**src/rtl/integrity_result_monitor.sv**
```systemverilog
`default_nettype none
// +----------------------------------------------------------------------------+
// | Module      : integrity_result_monitor                                     |
// | Description : Latches a sticky verdict (PASS / FAIL_DATA / FAIL_LOST /      |
// |               FAIL_TIMEOUT) from the data-integrity scoreboard outputs.     |
// |               Optional macro INTEGRITY_MONITOR_TIMEOUT_EN adds the          |
// |               capture-to-exit cycle bound.                                  |
// | Revision    : 1.0 - initial release                                         |
// +----------------------------------------------------------------------------+
module integrity_result_monitor #(
    parameter int DEPTH   = 8,
    parameter int CNTWID  = $clog2(DEPTH) + 1,
    parameter int TIMEOUT = 64,
    parameter int TOWID   = $clog2(TIMEOUT) + 1
) (
    input  logic              clk,
    input  logic              rst,
    input  logic              push,
    input  logic              pop,
    input  logic              start,
    input  logic              data_out_vld,
    input  logic              prop_signal,
    output logic [2:0]        state,
    output logic              done,
    output logic              pass,
    output logic [1:0]        fail_code,
    output logic [CNTWID-1:0] pop_cnt,
    output logic [TOWID-1:0]  cyc_cnt
);

    typedef enum logic [2:0] {
        S_IDLE  = 3'd0,
        S_TRACK = 3'd1,
        S_PASS  = 3'd2,
        S_FAIL  = 3'd3
    } state_t;

    localparam logic [1:0]        c_code_none = 2'd0;
    localparam logic [1:0]        c_code_data = 2'd1;
    localparam logic [1:0]        c_code_lost = 2'd2;
    localparam logic [1:0]        c_code_to   = 2'd3;
    localparam logic [CNTWID-1:0] c_pop_last  = CNTWID'(DEPTH - 1);
    localparam logic [CNTWID-1:0] c_pop_max   = CNTWID'(DEPTH);
    localparam logic [CNTWID-1:0] c_pop_one   = CNTWID'(1);

    generate
        if (CNTWID < $clog2(DEPTH + 1)) begin : g_cntwid_chk
            $error("CNTWID cannot represent DEPTH");
        end
        if (TOWID < $clog2(TIMEOUT + 1)) begin : g_towid_chk
            $error("TOWID cannot represent TIMEOUT");
        end
    endgenerate

    state_t            state_q, state_d;
    logic [1:0]        code_q, code_d;
    logic [CNTWID-1:0] pop_q, pop_d;
    logic              w_capture;
    logic              w_timeout;

    assign w_capture = (state_q == S_IDLE) && start && push;

    always_comb begin
        state_d = state_q;
        code_d  = code_q;
        pop_d   = pop_q;
        case (state_q)
            S_IDLE: begin
                if (w_capture) begin
                    state_d = S_TRACK;
                    pop_d   = '0;
                end
            end
            S_TRACK: begin
                // Exit beats LOST, LOST beats TIMEOUT
                if (data_out_vld && prop_signal) begin
                    state_d = S_PASS;
                end else if (data_out_vld) begin
                    state_d = S_FAIL;
                    code_d  = c_code_data;
                end else if (pop && (pop_q == c_pop_last)) begin
                    state_d = S_FAIL;
                    code_d  = c_code_lost;
                end else if (w_timeout) begin
                    state_d = S_FAIL;
                    code_d  = c_code_to;
                end else if (pop && (pop_q != c_pop_max)) begin
                    pop_d = pop_q + c_pop_one;
                end
            end
            default: ;
        endcase
    end

    always_ff @(posedge clk) begin
        if (rst) begin
            state_q <= S_IDLE;
            code_q  <= c_code_none;
            pop_q   <= '0;
        end else begin
            state_q <= state_d;
            code_q  <= code_d;
            pop_q   <= pop_d;
        end
    end

`ifdef INTEGRITY_MONITOR_TIMEOUT_EN
    localparam logic [TOWID-1:0] c_cyc_last = TOWID'(TIMEOUT - 1);
    localparam logic [TOWID-1:0] c_cyc_max  = TOWID'(TIMEOUT);
    localparam logic [TOWID-1:0] c_cyc_one  = TOWID'(1);

    logic [TOWID-1:0] cyc_q;
    logic             w_hold;

    // Cycle counter advances only while tracking continues without a verdict
    assign w_hold    = (state_q == S_TRACK) && (state_d == S_TRACK);
    assign w_timeout = (cyc_q == c_cyc_last);

    always_ff @(posedge clk) begin
        if (rst) begin
            cyc_q <= '0;
        end else if (w_capture) begin
            cyc_q <= '0;
        end else if (w_hold && (cyc_q != c_cyc_max)) begin
            cyc_q <= cyc_q + c_cyc_one;
        end
    end

    assign cyc_cnt = cyc_q;
`else
    assign w_timeout = 1'b0;
    assign cyc_cnt   = '0;
`endif

    assign state     = state_q;
    assign done      = (state_q == S_PASS) || (state_q == S_FAIL);
    assign pass      = (state_q == S_PASS);
    assign fail_code = code_q;
    assign pop_cnt   = pop_q;

endmodule
`default_nettype wire

```
**config.mk**
```make
export PLATFORM = asap7
export DESIGN_NAME = integrity_result_monitor
export DESIGN_NICKNAME = d
export VERILOG_FILES = /design/src/rtl/integrity_result_monitor.sv
export SDC_FILE = /design/constraint.sdc
export NUM_CORES = 1
export LEC_CHECK = 0
export ABC_AREA = 1
export BUFFER_PORTS_ARGS = -buffer_cell BUFx2_ASAP7_75t_R
export CAP_MARGIN = 20
export CELL_PAD_IN_SITES_DETAIL_PLACEMENT = 1
export CELL_PAD_IN_SITES_GLOBAL_PLACEMENT = 1
export CORE_UTILIZATION = 35
export CORNER = TC
export CTS_BUF_LIST = BUFx2_ASAP7_75t_R BUFx4_ASAP7_75t_R BUFx8_ASAP7_75t_R
export DETAILED_ROUTE_END_ITERATION = 6
export PLACE_DENSITY = 0.86
export RECOVER_POWER = 25
export SKIP_CTS_REPAIR_TIMING = 1
export SLEW_MARGIN = 10
export SYNTH_ARGS = -nofsm -noshare
export SYNTH_HDL_FRONTEND = slang
export SYNTH_SLANG_ARGS = --single-unit
export TNS_END_PERCENT = 20
```
**constraint.sdc**
```tcl
# times in ps, capacitances in fF
create_clock -name clk -period 190 [get_ports clk]
set_input_delay 38 -clock clk [delete_from_list [all_inputs] [get_ports clk]]
set_output_delay 38 -clock clk [all_outputs]
set_load 0.5 [all_outputs]
```
Yosys cells after proc, flatten, opt, wreduce, memory -nomap -nowiden
Index checks and enable logic that the tools add are counted.
{ "word_totals": {"regBits": 9, "wordCells": 41} }
{ "op_classes": {"n_addsub": 1, "n_eq_ne": 11, "mux": 13, "bitwise_logic": 1, "n_reduce_logical": 12} }
{ "ops": {"columns": ["cell", "n"], "rows": [
  ["4-bit 2-to-1 mux", 5],
  ["3-bit 2-to-1 mux", 4],
  ["2-bit inequality test (second input constant)", 5],
  ["4-bit inequality test (second input constant)", 2],
  ["4-bit one-hot mux with 2 select lines", 1],
  ["3-bit by 2-bit equality test with 1-bit output (second input constant)", 2],
  ["3-bit one-hot mux with 2 select lines", 1],
  ["3-bit AND reduction", 2],
  ["6-bit AND reduction", 1],
  ["1-bit logical AND", 5],
  ["4-bit by 1-bit adder with 4-bit output (second input constant)", 1],
  ["4-bit by 3-bit equality test with 1-bit output (second input constant)", 1],
  ["2-bit 2-to-1 mux", 2],
  ["2-bit nonzero test", 2],
  ["3-bit by 1-bit equality test with 1-bit output (second input constant)", 1],
  ["3-bit zero test", 1],
  ["1-bit logical OR", 1],
  ["1-bit NOT", 1]
]} }

Longest topological paths before layout
Gate-level depths: netlist of the first run.
{ "depth": {"ltp_word": 7, "ltp_mapped": 8} }

Worst setup path after synthesis of the first run
Ideal clock, no wire load.
{ "synth_path": {"path_type": "flip-flop to flip-flop", "from": "register state_q[1] (netlist: state[1])", "to": "register pop_q[3] (netlist: pop_cnt[3])", "setup_ps": 20.4, "arrival_time_ps": 197.1, "setup_slack_ps": -27.5, "path_stages_with_launch": 8, "n_path_buf": 0, "cell_sequence": "DFFHQNx1 -> INVx5 -> NOR2x2 -> AND2x4 -> NAND2x1 -> OAI21x1 -> AND2x4 -> NOR2x2"} }
{ "synth_via": {"elab_chain_cells": 5, "word_cells_on_any_way": 12, "cone_classes": "eq/ne (6); mux (1); reduce/logical (5)"} }
{ "synth_rtl": {"columns": ["item", "line_no", "source"], "rows": [
  ["start: declaration", "55", "state_t state_q, state_d;"],
  ["start signal: assignment", "101", "state_q <= state_d;"],
  ["3-bit zero test", "61, 67", null],
  ["1-bit logical AND (2 in series)", "61", "assign w_capture = (state_q == S_IDLE) && start && push;"],
  ["2-bit inequality test (no source line)", null, null],
  ["6-bit AND reduction (no source line)", null, null],
  ["end signal: assignment", "103", "pop_q <= pop_d;"],
  ["end: declaration", "57", "logic [CNTWID-1:0] pop_q, pop_d;"]
]} }
Parallel ways exist; a longest one is shown, timed or not.
A chain may end at the register's enable or synchronous reset.

Worst setup path after layout of the first run
{ "layout_path": {"from": "register pop_q[2] (netlist: pop_cnt[2])", "to": "output port pop_cnt[2]"} }
{ "layout_lines": {"columns": ["item", "line_no", "source"], "rows": [
  ["end: declaration", "27", "output logic [CNTWID-1:0] pop_cnt,"]
]} }
No word-level cell between the ends.

==> results of run 1 <==
==> where the power goes <==
group          internal (mW)  switching (mW)
logic                 0.0274          0.0323
registers             0.0559         0.00485
clock network         0.0162          0.0178
==> layout make-up <==
type                    instances  area (um2)
clock buffers                   3       0.219
fillers                       221        13.2
inverters                      15       0.846
multi-input cells              53        5.86
flip-flops and latches          8        2.33
well taps                      38        1.11
tie cells                       8       0.350
repair buffers                 34        2.92
==> state kept, by name (all words and copies together) (netlist names) <==
name	count
pop_cnt	4
fail_code	2
state	2
==> kinds of logic (layout without fill, tap and decap cells) <==
group                  count (synthesis)  in the layout  share of synthesized area [%]
buffers and inverters                 24             52                           15.2
AOI/OAI and AO/OA                     18             18                           20.7
and+or+nand+nor                       35             35                           39.6
other                                  1              8                          0.450
DFF                                    8              8                           24.0
==> metal layers <==
layer | GRT usage (%) | wire (um)
M7 | 0 | 0
M3 | 10.7 | 100
M6 | 0 | 0
M5 | 3.49 | 14
M2 | 9.93 | 79
M4 | 2.03 | 13
==> cells in the final DEF (no fill, tap or decap) <==
cell,instances
BUFx3,20
BUFx2,15
INVx1,9
NAND2x1,8
TIELOx1,8
DFFHQNx1,8
NOR2x1,7
NOR2x2,7
AOI21x1,7
OAI21x1,7
AND3x1,3
INVx2,2
INVx3,2
NAND2x2,2
OR3x1,2
OA21x2,2
AO21x1,2
AND2x4,2
BUFx6f,2
INVx5,1
INVx4,1
NAND3x1,1
OR2x2,1
NOR3x1,1
AND2x2,1
==> critical path: stages (launching register included) <==
cell	delay, ps
DFFHQNx1	65
BUFx3	31
INVx3	11
BUFx6f	17
BUFx6f	14
==> worst paths after layout <==
kind / end / depth (start not counted) / from / slack [ps]
worst max register to register: pop_cnt[1] / 7 / state[1] / -23
worst min-delay path: state[0] / 2 / rst / 16
worst min register to register: fail_code[0] / 1 / fail_code[0] / 54
worst max-delay path: pop_cnt[2] / 4 / pop_cnt[2] / -24
==> flow_metrics.tcl, run 1 <==
set metrics [dict create \
    outcome "complete, but fails checks" \
    violations "negative setup slack" \
    gp_congestion 0.481 \
    placedInstanceArea_um2 12.9 \
    drtIter0Drc 5 \
    dieArea_um2 52.8 \
    area_delta_synth_final_pct 40.4 \
    cts.sinks 8 \
    grt_overflow 0 \
    drive_above_1_share_pct 47.9 \
    start_util_pct 36.1 \
    clock_path_buffers 2 \
    setup-tns-final_ps -159 \
    n_antenna_cell 0 \
    cts_tree "done" \
    path_max_fanout 3 \
    final.period_utilization_pct 113 \
    wl_per_cell_um 1.31 \
    h-tree-depth 1 \
    hold_viol_final 0 \
    endpoint_kind "output port" \
    wl_um 208 \
    seq_area_frac_synth_pct 24.0 \
    min_path_type "in2reg" \
    yosys_warnings 1 \
    worst_pin_slew_ps 63.5 \
    cellLeakagePower_nw 13.4 \
    max-slew-margin-rel_pct 80.1 \
    synth_commonest_cells "10 x INVx1, 9 x BUFx2, 8 x DFFHQNx1, 8 x NAND2x1" \
    cts_made_buffers 3 \
    drv_cap 0 \
    ant_nets 0 \
    vias 757 \
    hold_slack_ps 16.5 \
    clk_latency_ps 38 \
    die_h_um 7.27 \
    startpoint_type "register" \
    groute.usage.overall_pct 5.31 \
    ys_seq_elements 8 \
    die_w_um 7.27 \
    finalNetCount 130 \
    crit_required_ps 152 \
    rsz0062_at_grt "true" \
    ir_worst_vdd_mv 4.59 \
    vias_per_cell 4.76 \
    grt_max_degree 7 \
    avgSynthCellArea_um2 0.113 \
    post-route-drc-count 0 \
    slew_viol_final 0 \
    crit_type "reg2out" \
    synth-main-ff-cell "DFFHQNx1" \
    async_reset_ff_share_pct 0 \
    drtPass1Iterations 2 \
    post-synth-top-area-fraction_pct 24.0 \
    skew_ps 1.90 \
    grt_first_pass_wirelength_um 338 \
    max_freq_mhz 4670 \
    std_cell_rows 19 \
    fin_util_pct 50.7 \
    core_area_um2 26.9 \
    period_minus_slack_ps 214 \
    netlist_instances 86 \
    final_area_um2 13.6 \
    place_inst 153 \
    finalWorstSetupSlack_ps -23.9 \
    yosysMostFrequentCell "INVx1" \
    io_pins 25 \
    place_ws_ps -28.3 \
    port_buffers 16 \
    synth_top_cell_by_area "DFFHQNx1" \
    fin_cells 159 \
    power.density_nw_per_um2 11300 \
    syn_area_um2 9.71 \
    clk_pin_slew_ps 17 \
    hpwlAfterDp_um 176 \
    finalSetupViolCount 13 \
    clock-root-buffer "BUFx2" \
    ys_top_cells_by_area "DFFHQNx1 24%, NOR2x2 11%, AOI21x1 8.4%, OAI21x1 8.4%, NAND2x1 7.2%" \
    arrival_ps 176 \
    power_uw 154 \
    ys_types 23 \
    grt_pass1_vias 805 \
]
(Power assumes the default switching activity.)
==> inputs of run 2 (changes only) <==
--- a/config.mk
+++ b/config.mk
@@ -10,11 +10,10 @@
 export CAP_MARGIN = 20
 export CELL_PAD_IN_SITES_DETAIL_PLACEMENT = 1
 export CELL_PAD_IN_SITES_GLOBAL_PLACEMENT = 1
-export CORE_UTILIZATION = 35
+export CORE_UTILIZATION = 34
 export CORNER = TC
-export CTS_BUF_LIST = BUFx2_ASAP7_75t_R BUFx4_ASAP7_75t_R BUFx8_ASAP7_75t_R
 export DETAILED_ROUTE_END_ITERATION = 6
-export PLACE_DENSITY = 0.86
+export PLACE_DENSITY = 0.84
 export RECOVER_POWER = 25
 export SKIP_CTS_REPAIR_TIMING = 1
 export SLEW_MARGIN = 10
==> flow_metrics.tcl, run 2 (same netlist as run 1, synthesis figures left out) <==
set metrics [dict create \
    outcome "complete, but fails checks" \
    violations "negative setup slack" \
    final.period_utilization_pct 114 \
    period_minus_slack_ps 217 \
    groute.usage.overall_pct 5.30 \
    die_h_um 7.34 \
    cts.sinks 8 \
    vias_per_cell 4.99 \
    post-route-drc-count 0 \
    ant_nets 0 \
    endpoint_kind "output port" \
    place_inst 156 \
    rsz0062_at_grt "true" \
    power_uw 163 \
    clock_path_buffers 2 \
    min_path_cells 2 \
    hp-start "rst" \
    r2r-end "pop_cnt[0]" \
    std_cell_rows 19 \
    clk_pin_slew_ps 18 \
    holdPathEnd "fail_code[1]" \
    clock-root-buffer "BUFx2" \
    worst_pin_slew_ps 60.9 \
    power.density_nw_per_um2 11300 \
    setup-tns-final_ps -202 \
    die_w_um 7.34 \
    path_max_fanout 4 \
    cts_tree "done" \
    skew_ps 2.70 \
    startpoint_type "register" \
    port_buffers 16 \
    critPathTopFamily "buffers and inverters" \
    start_util_pct 35.8 \
    max_stage_delay_ps 69 \
    crit_buf_inv 4 \
    slew_viol_final 0 \
    n_antenna_cell 0 \
    grt_first_pass_wirelength_um 340 \
    io_pins 25 \
    drtIter0Drc 0 \
    max_freq_mhz 4620 \
    core_area_um2 27.1 \
    grt_overflow 0 \
    final_common_cell "BUFx3" \
    finalWorstSetupSlack_ps -26.7 \
    max-slew-margin-rel_pct 81.0 \
    h-tree-depth 1 \
    ff2ff_setup_slack_ps -25 \
    arrival_ps 179 \
    finalNetCount 134 \
    cellLeakagePower_nw 15.0 \
    crit_type "reg2out" \
    hold_viol_final 0 \
    finalSetupViolCount 15 \
    area_delta_synth_final_pct 48.5 \
    crit_chain "BUFx3, INVx3, BUFx6f, BUFx3" \
    reg2reg_depth 7 \
    clk_latency_ps 39 \
    vias 814 \
    grt_pass1_vias 855 \
    drv_cap 0 \
    gp_congestion 0.457 \
    crit_top_cell "BUFx3" \
    slowest_stage "DFFHQNx1" \
    crit_required_ps 152 \
    wl_um 227 \
    wl_per_cell_um 1.39 \
    drtPass1Iterations 1 \
    largest_register_ff_count 4 \
    final_cell_mix "23 x BUFx3, 13 x BUFx2, 8 x INVx1, 8 x TIELOx1, 8 x DFFHQNx1" \
    dieArea_um2 53.9 \
    cts_made_buffers 3 \
    fin_cells 163 \
    ir_worst_vdd_mv 5.31 \
    grt_max_degree 7 \
    min_path_type "in2reg" \
    reg2reg_from "state[1]" \
    hpwlAfterDp_um 178 \
    drive_above_1_share_pct 52.8 \
]
run 2: changes by cell type in the layout (fill, tap and decap cells not counted):
cell	delta
AND3x1	-1
AND3x4	+1
BUFx2	-2
BUFx6f	+2
NAND2x1	-2
INVx1	-1
BUFx3	+3
NAND2x2	+2
BUFx4f	+1
INVx3	+1
run 2: area by class of cell:
type	count	area [um2]
clock buffers	3	0.219
fillers	225	12.7
inverters	15	0.875
multi-input cells	53	6.09
flip-flops and latches	8	2.33
well taps	38	1.11
tie cells	8	0.350
repair buffers	38	3.44
run 2: worst max-delay path by stage:
stage | slack, ps | cells after the start | to | from
finish | -27 | 4 | pop_cnt[2] | pop_cnt[2]
global placement | -24 | 7 | pop_cnt[0] | state[1]
global route | -34 | 7 | pop_cnt[0] | pop_cnt[3]
detailed placement | -27 | 6 | pop_cnt[0] | pop_cnt[1]
CTS | -34 | 4 | pop_cnt[2] | pop_cnt[2]
floorplan | -27 | 7 | pop_cnt[3] | state[1]
run 2: routing by layer:
| metal | vias to the layer above | wire length [um] | track usage [%] |
|---|---|---|---|
| M7 | - | 0 | 0 |
| M6 | 0 | 0 | 0 |
| M5 | 0 | 15 | 3.37 |
| M4 | 19 | 14 | 2.42 |
| M3 | 38 | 119 | 10.5 |
| M2 | 429 | 77 | 9.75 |
| M1 | 328 | - | - |
run 2: stage by stage:
stage	hold slack [ps]	setup slack [ps]	util (%)	instance area [um2]
after CTS	14.9	-34.1	49.5	13.4
after detailed placement	53.7	-27.1	48.7	13.2
after floorplan	32.7	-27.5	-	10.0
after global placement	53.4	-23.7	48.7	13.2
after global routing	13.3	-33.8	53.1	14.4
final	15.6	-26.7	53.1	14.4
run 2: where the power goes:
group          leakage [nW]  internal [mW]  switching, mW
clock                 0.205         0.0162         0.0184
combinational          13.0         0.0331         0.0352
sequential             1.78         0.0558        0.00452
total                  15.0          0.105         0.0581
==> inputs of run 3 (changes only) <==
--- a/config.mk
+++ b/config.mk
@@ -20,4 +20,3 @@
 export SYNTH_ARGS = -nofsm -noshare
 export SYNTH_HDL_FRONTEND = slang
 export SYNTH_SLANG_ARGS = --single-unit
-export TNS_END_PERCENT = 20
==> flow_metrics.tcl, run 3 (same netlist as run 1, synthesis figures left out) <==
set metrics [dict create \
    outcome "complete, but fails checks" \
    violations "negative setup slack" \
    grt_first_pass_wirelength_um 340 \
    drtPass1Iterations 2 \
    vias 760 \
    drtIter0Drc 2 \
    dieArea_um2 53.9 \
    period_minus_slack_ps 214 \
    setup-tns-final_ps -163 \
    io_pins 25 \
    switchingPower_uw 56.3 \
    hold_viol_final 0 \
    cts_made_buffers 3 \
    comb_power_share_pct 41.4 \
    finalNetCount 133 \
    place_ws_ps -27.9 \
    endpoint_kind "register" \
    core_area_um2 27.1 \
    drv_cap 0 \
    max-slew-margin-rel_pct 81.0 \
    placedInstanceArea_um2 13.0 \
    hpwlAfterDp_um 174 \
    grt_max_degree 6 \
    worst_pin_slew_ps 60.7 \
    clock_power_share_pct 21.1 \
    startpoint_type "register" \
    vias_per_cell 4.69 \
    ant_nets 0 \
    start_util_pct 35.8 \
    slew_viol_final 0 \
    fillers 211 \
    min_path_type "in2reg" \
    intPower_uw 105 \
    max_freq_mhz 4670 \
    n_antenna_cell 0 \
    place_inst 154 \
    cts.sinks 8 \
    drive_above_1_share_pct 50.8 \
    area_delta_synth_final_pct 47.6 \
    post-route-drc-count 0 \
    grt_overflow 0 \
    cellLeakagePower_nw 15.0 \
    die_h_um 7.34 \
    crit_type "reg2reg" \
    wl_um 206 \
    clk_latency_ps 38 \
    final_common_cell "BUFx3" \
    clk_pin_slew_ps 16 \
    groute.usage.overall_pct 5.34 \
    wl_per_cell_um 1.27 \
    largest_register_ff_count 4 \
    finalSetupViolCount 13 \
    final.period_utilization_pct 113 \
    clock-root-buffer "BUFx2" \
    p_sw_share_pct 34.8 \
    die_w_um 7.34 \
    final_cell_mix "23 x BUFx3, 11 x BUFx2" \
    gp_congestion 0.457 \
    cts_tree "done" \
    arrival_ps 241 \
    crit_required_ps 217 \
    skew_ps 1.77 \
    power.density_nw_per_um2 11300 \
    path_max_fanout 5 \
    seq_power_share_pct 37.5 \
    std_cell_rows 19 \
    grt_pass1_vias 805 \
    clock_path_buffers 2 \
    ir_worst_vdd_mv 4.67 \
    port_buffers 16 \
    finalWorstSetupSlack_ps -24.0 \
    final_area_um2 14.3 \
    h-tree-depth 1 \
    fin_cells 162 \
    rsz0062_at_grt "true" \
]
==> run 3: cell count changes in the layout (fill, tap and decap cells not counted), sizes merged <==
cell	before	now
BUF	41	40
==> run 3: power by group through the flow <==
stage                     sequential (mW)  combinational (mW)  clock, mW
after floorplan                    0.0625              0.0406          0
after global placement             0.0622              0.0576          0
after detailed placement           0.0622              0.0585          0
after CTS                          0.0606              0.0586     0.0352
after global routing               0.0608              0.0706     0.0371
final                              0.0606              0.0669     0.0342
==> run 3: metrics by stage <==
stage / hold WS (ps) / utilization, % / power, mW
CTS: 15.6 / 48.9 / 0.154
floorplan: 32.7 / - / 0.103
global route: 14.2 / 52.8 / 0.169
finish: 15.7 / 52.8 / 0.162
global placement: 53.3 / 48.1 / 0.120
detailed placement: 53.9 / 48.1 / 0.121
==> run 3: cell type report <==
| class | count | area, um2 | share of cell area [%] |
|---|---|---|---|
| Multi-Input combinational cell | 53 | 5.98 | 41.7 |
| Timing Repair Buffer | 37 | 3.47 | 24.2 |
| Sequential cell | 8 | 2.33 | 16.3 |
| Tap cell | 38 | 1.11 | 7.73 |
| Inverter | 15 | 0.875 | 6.10 |
| Tie cell | 8 | 0.350 | 2.44 |
| Clock buffer | 3 | 0.219 | 1.53 |
==> run 3: path summary, 6_finish.rpt <==
check	start	endpoint	slack [ps]	cells after the start
worst max-delay path	state[1]	pop_cnt[3]	-24	6
worst max register to register	state[1]	pop_cnt[3]	-24	6
worst min register to register	fail_code[0]	fail_code[0]	54	1
worst min-delay path	rst	fail_code[1]	16	2
==> run 3: worst max-delay path: stages, from the launching register on <==
cell and delay [ps]:
DFFHQNx1 66, BUFx3 31, AND3x4 25, NAND2x2 14, OAI21x1 26, AND2x4 29
NOR2x2 9
==> run 3: routing by layer <==
layer | track usage, % | vias up | routed length (um)
M7 | 0 | - | 0
M6 | 0 | 0 | 0
M5 | 4.20 | 0 | 14
M4 | 2.17 | 14 | 13
M3 | 9.86 | 32 | 98
M2 | 10.2 | 388 | 80
M1 | - | 326 | -
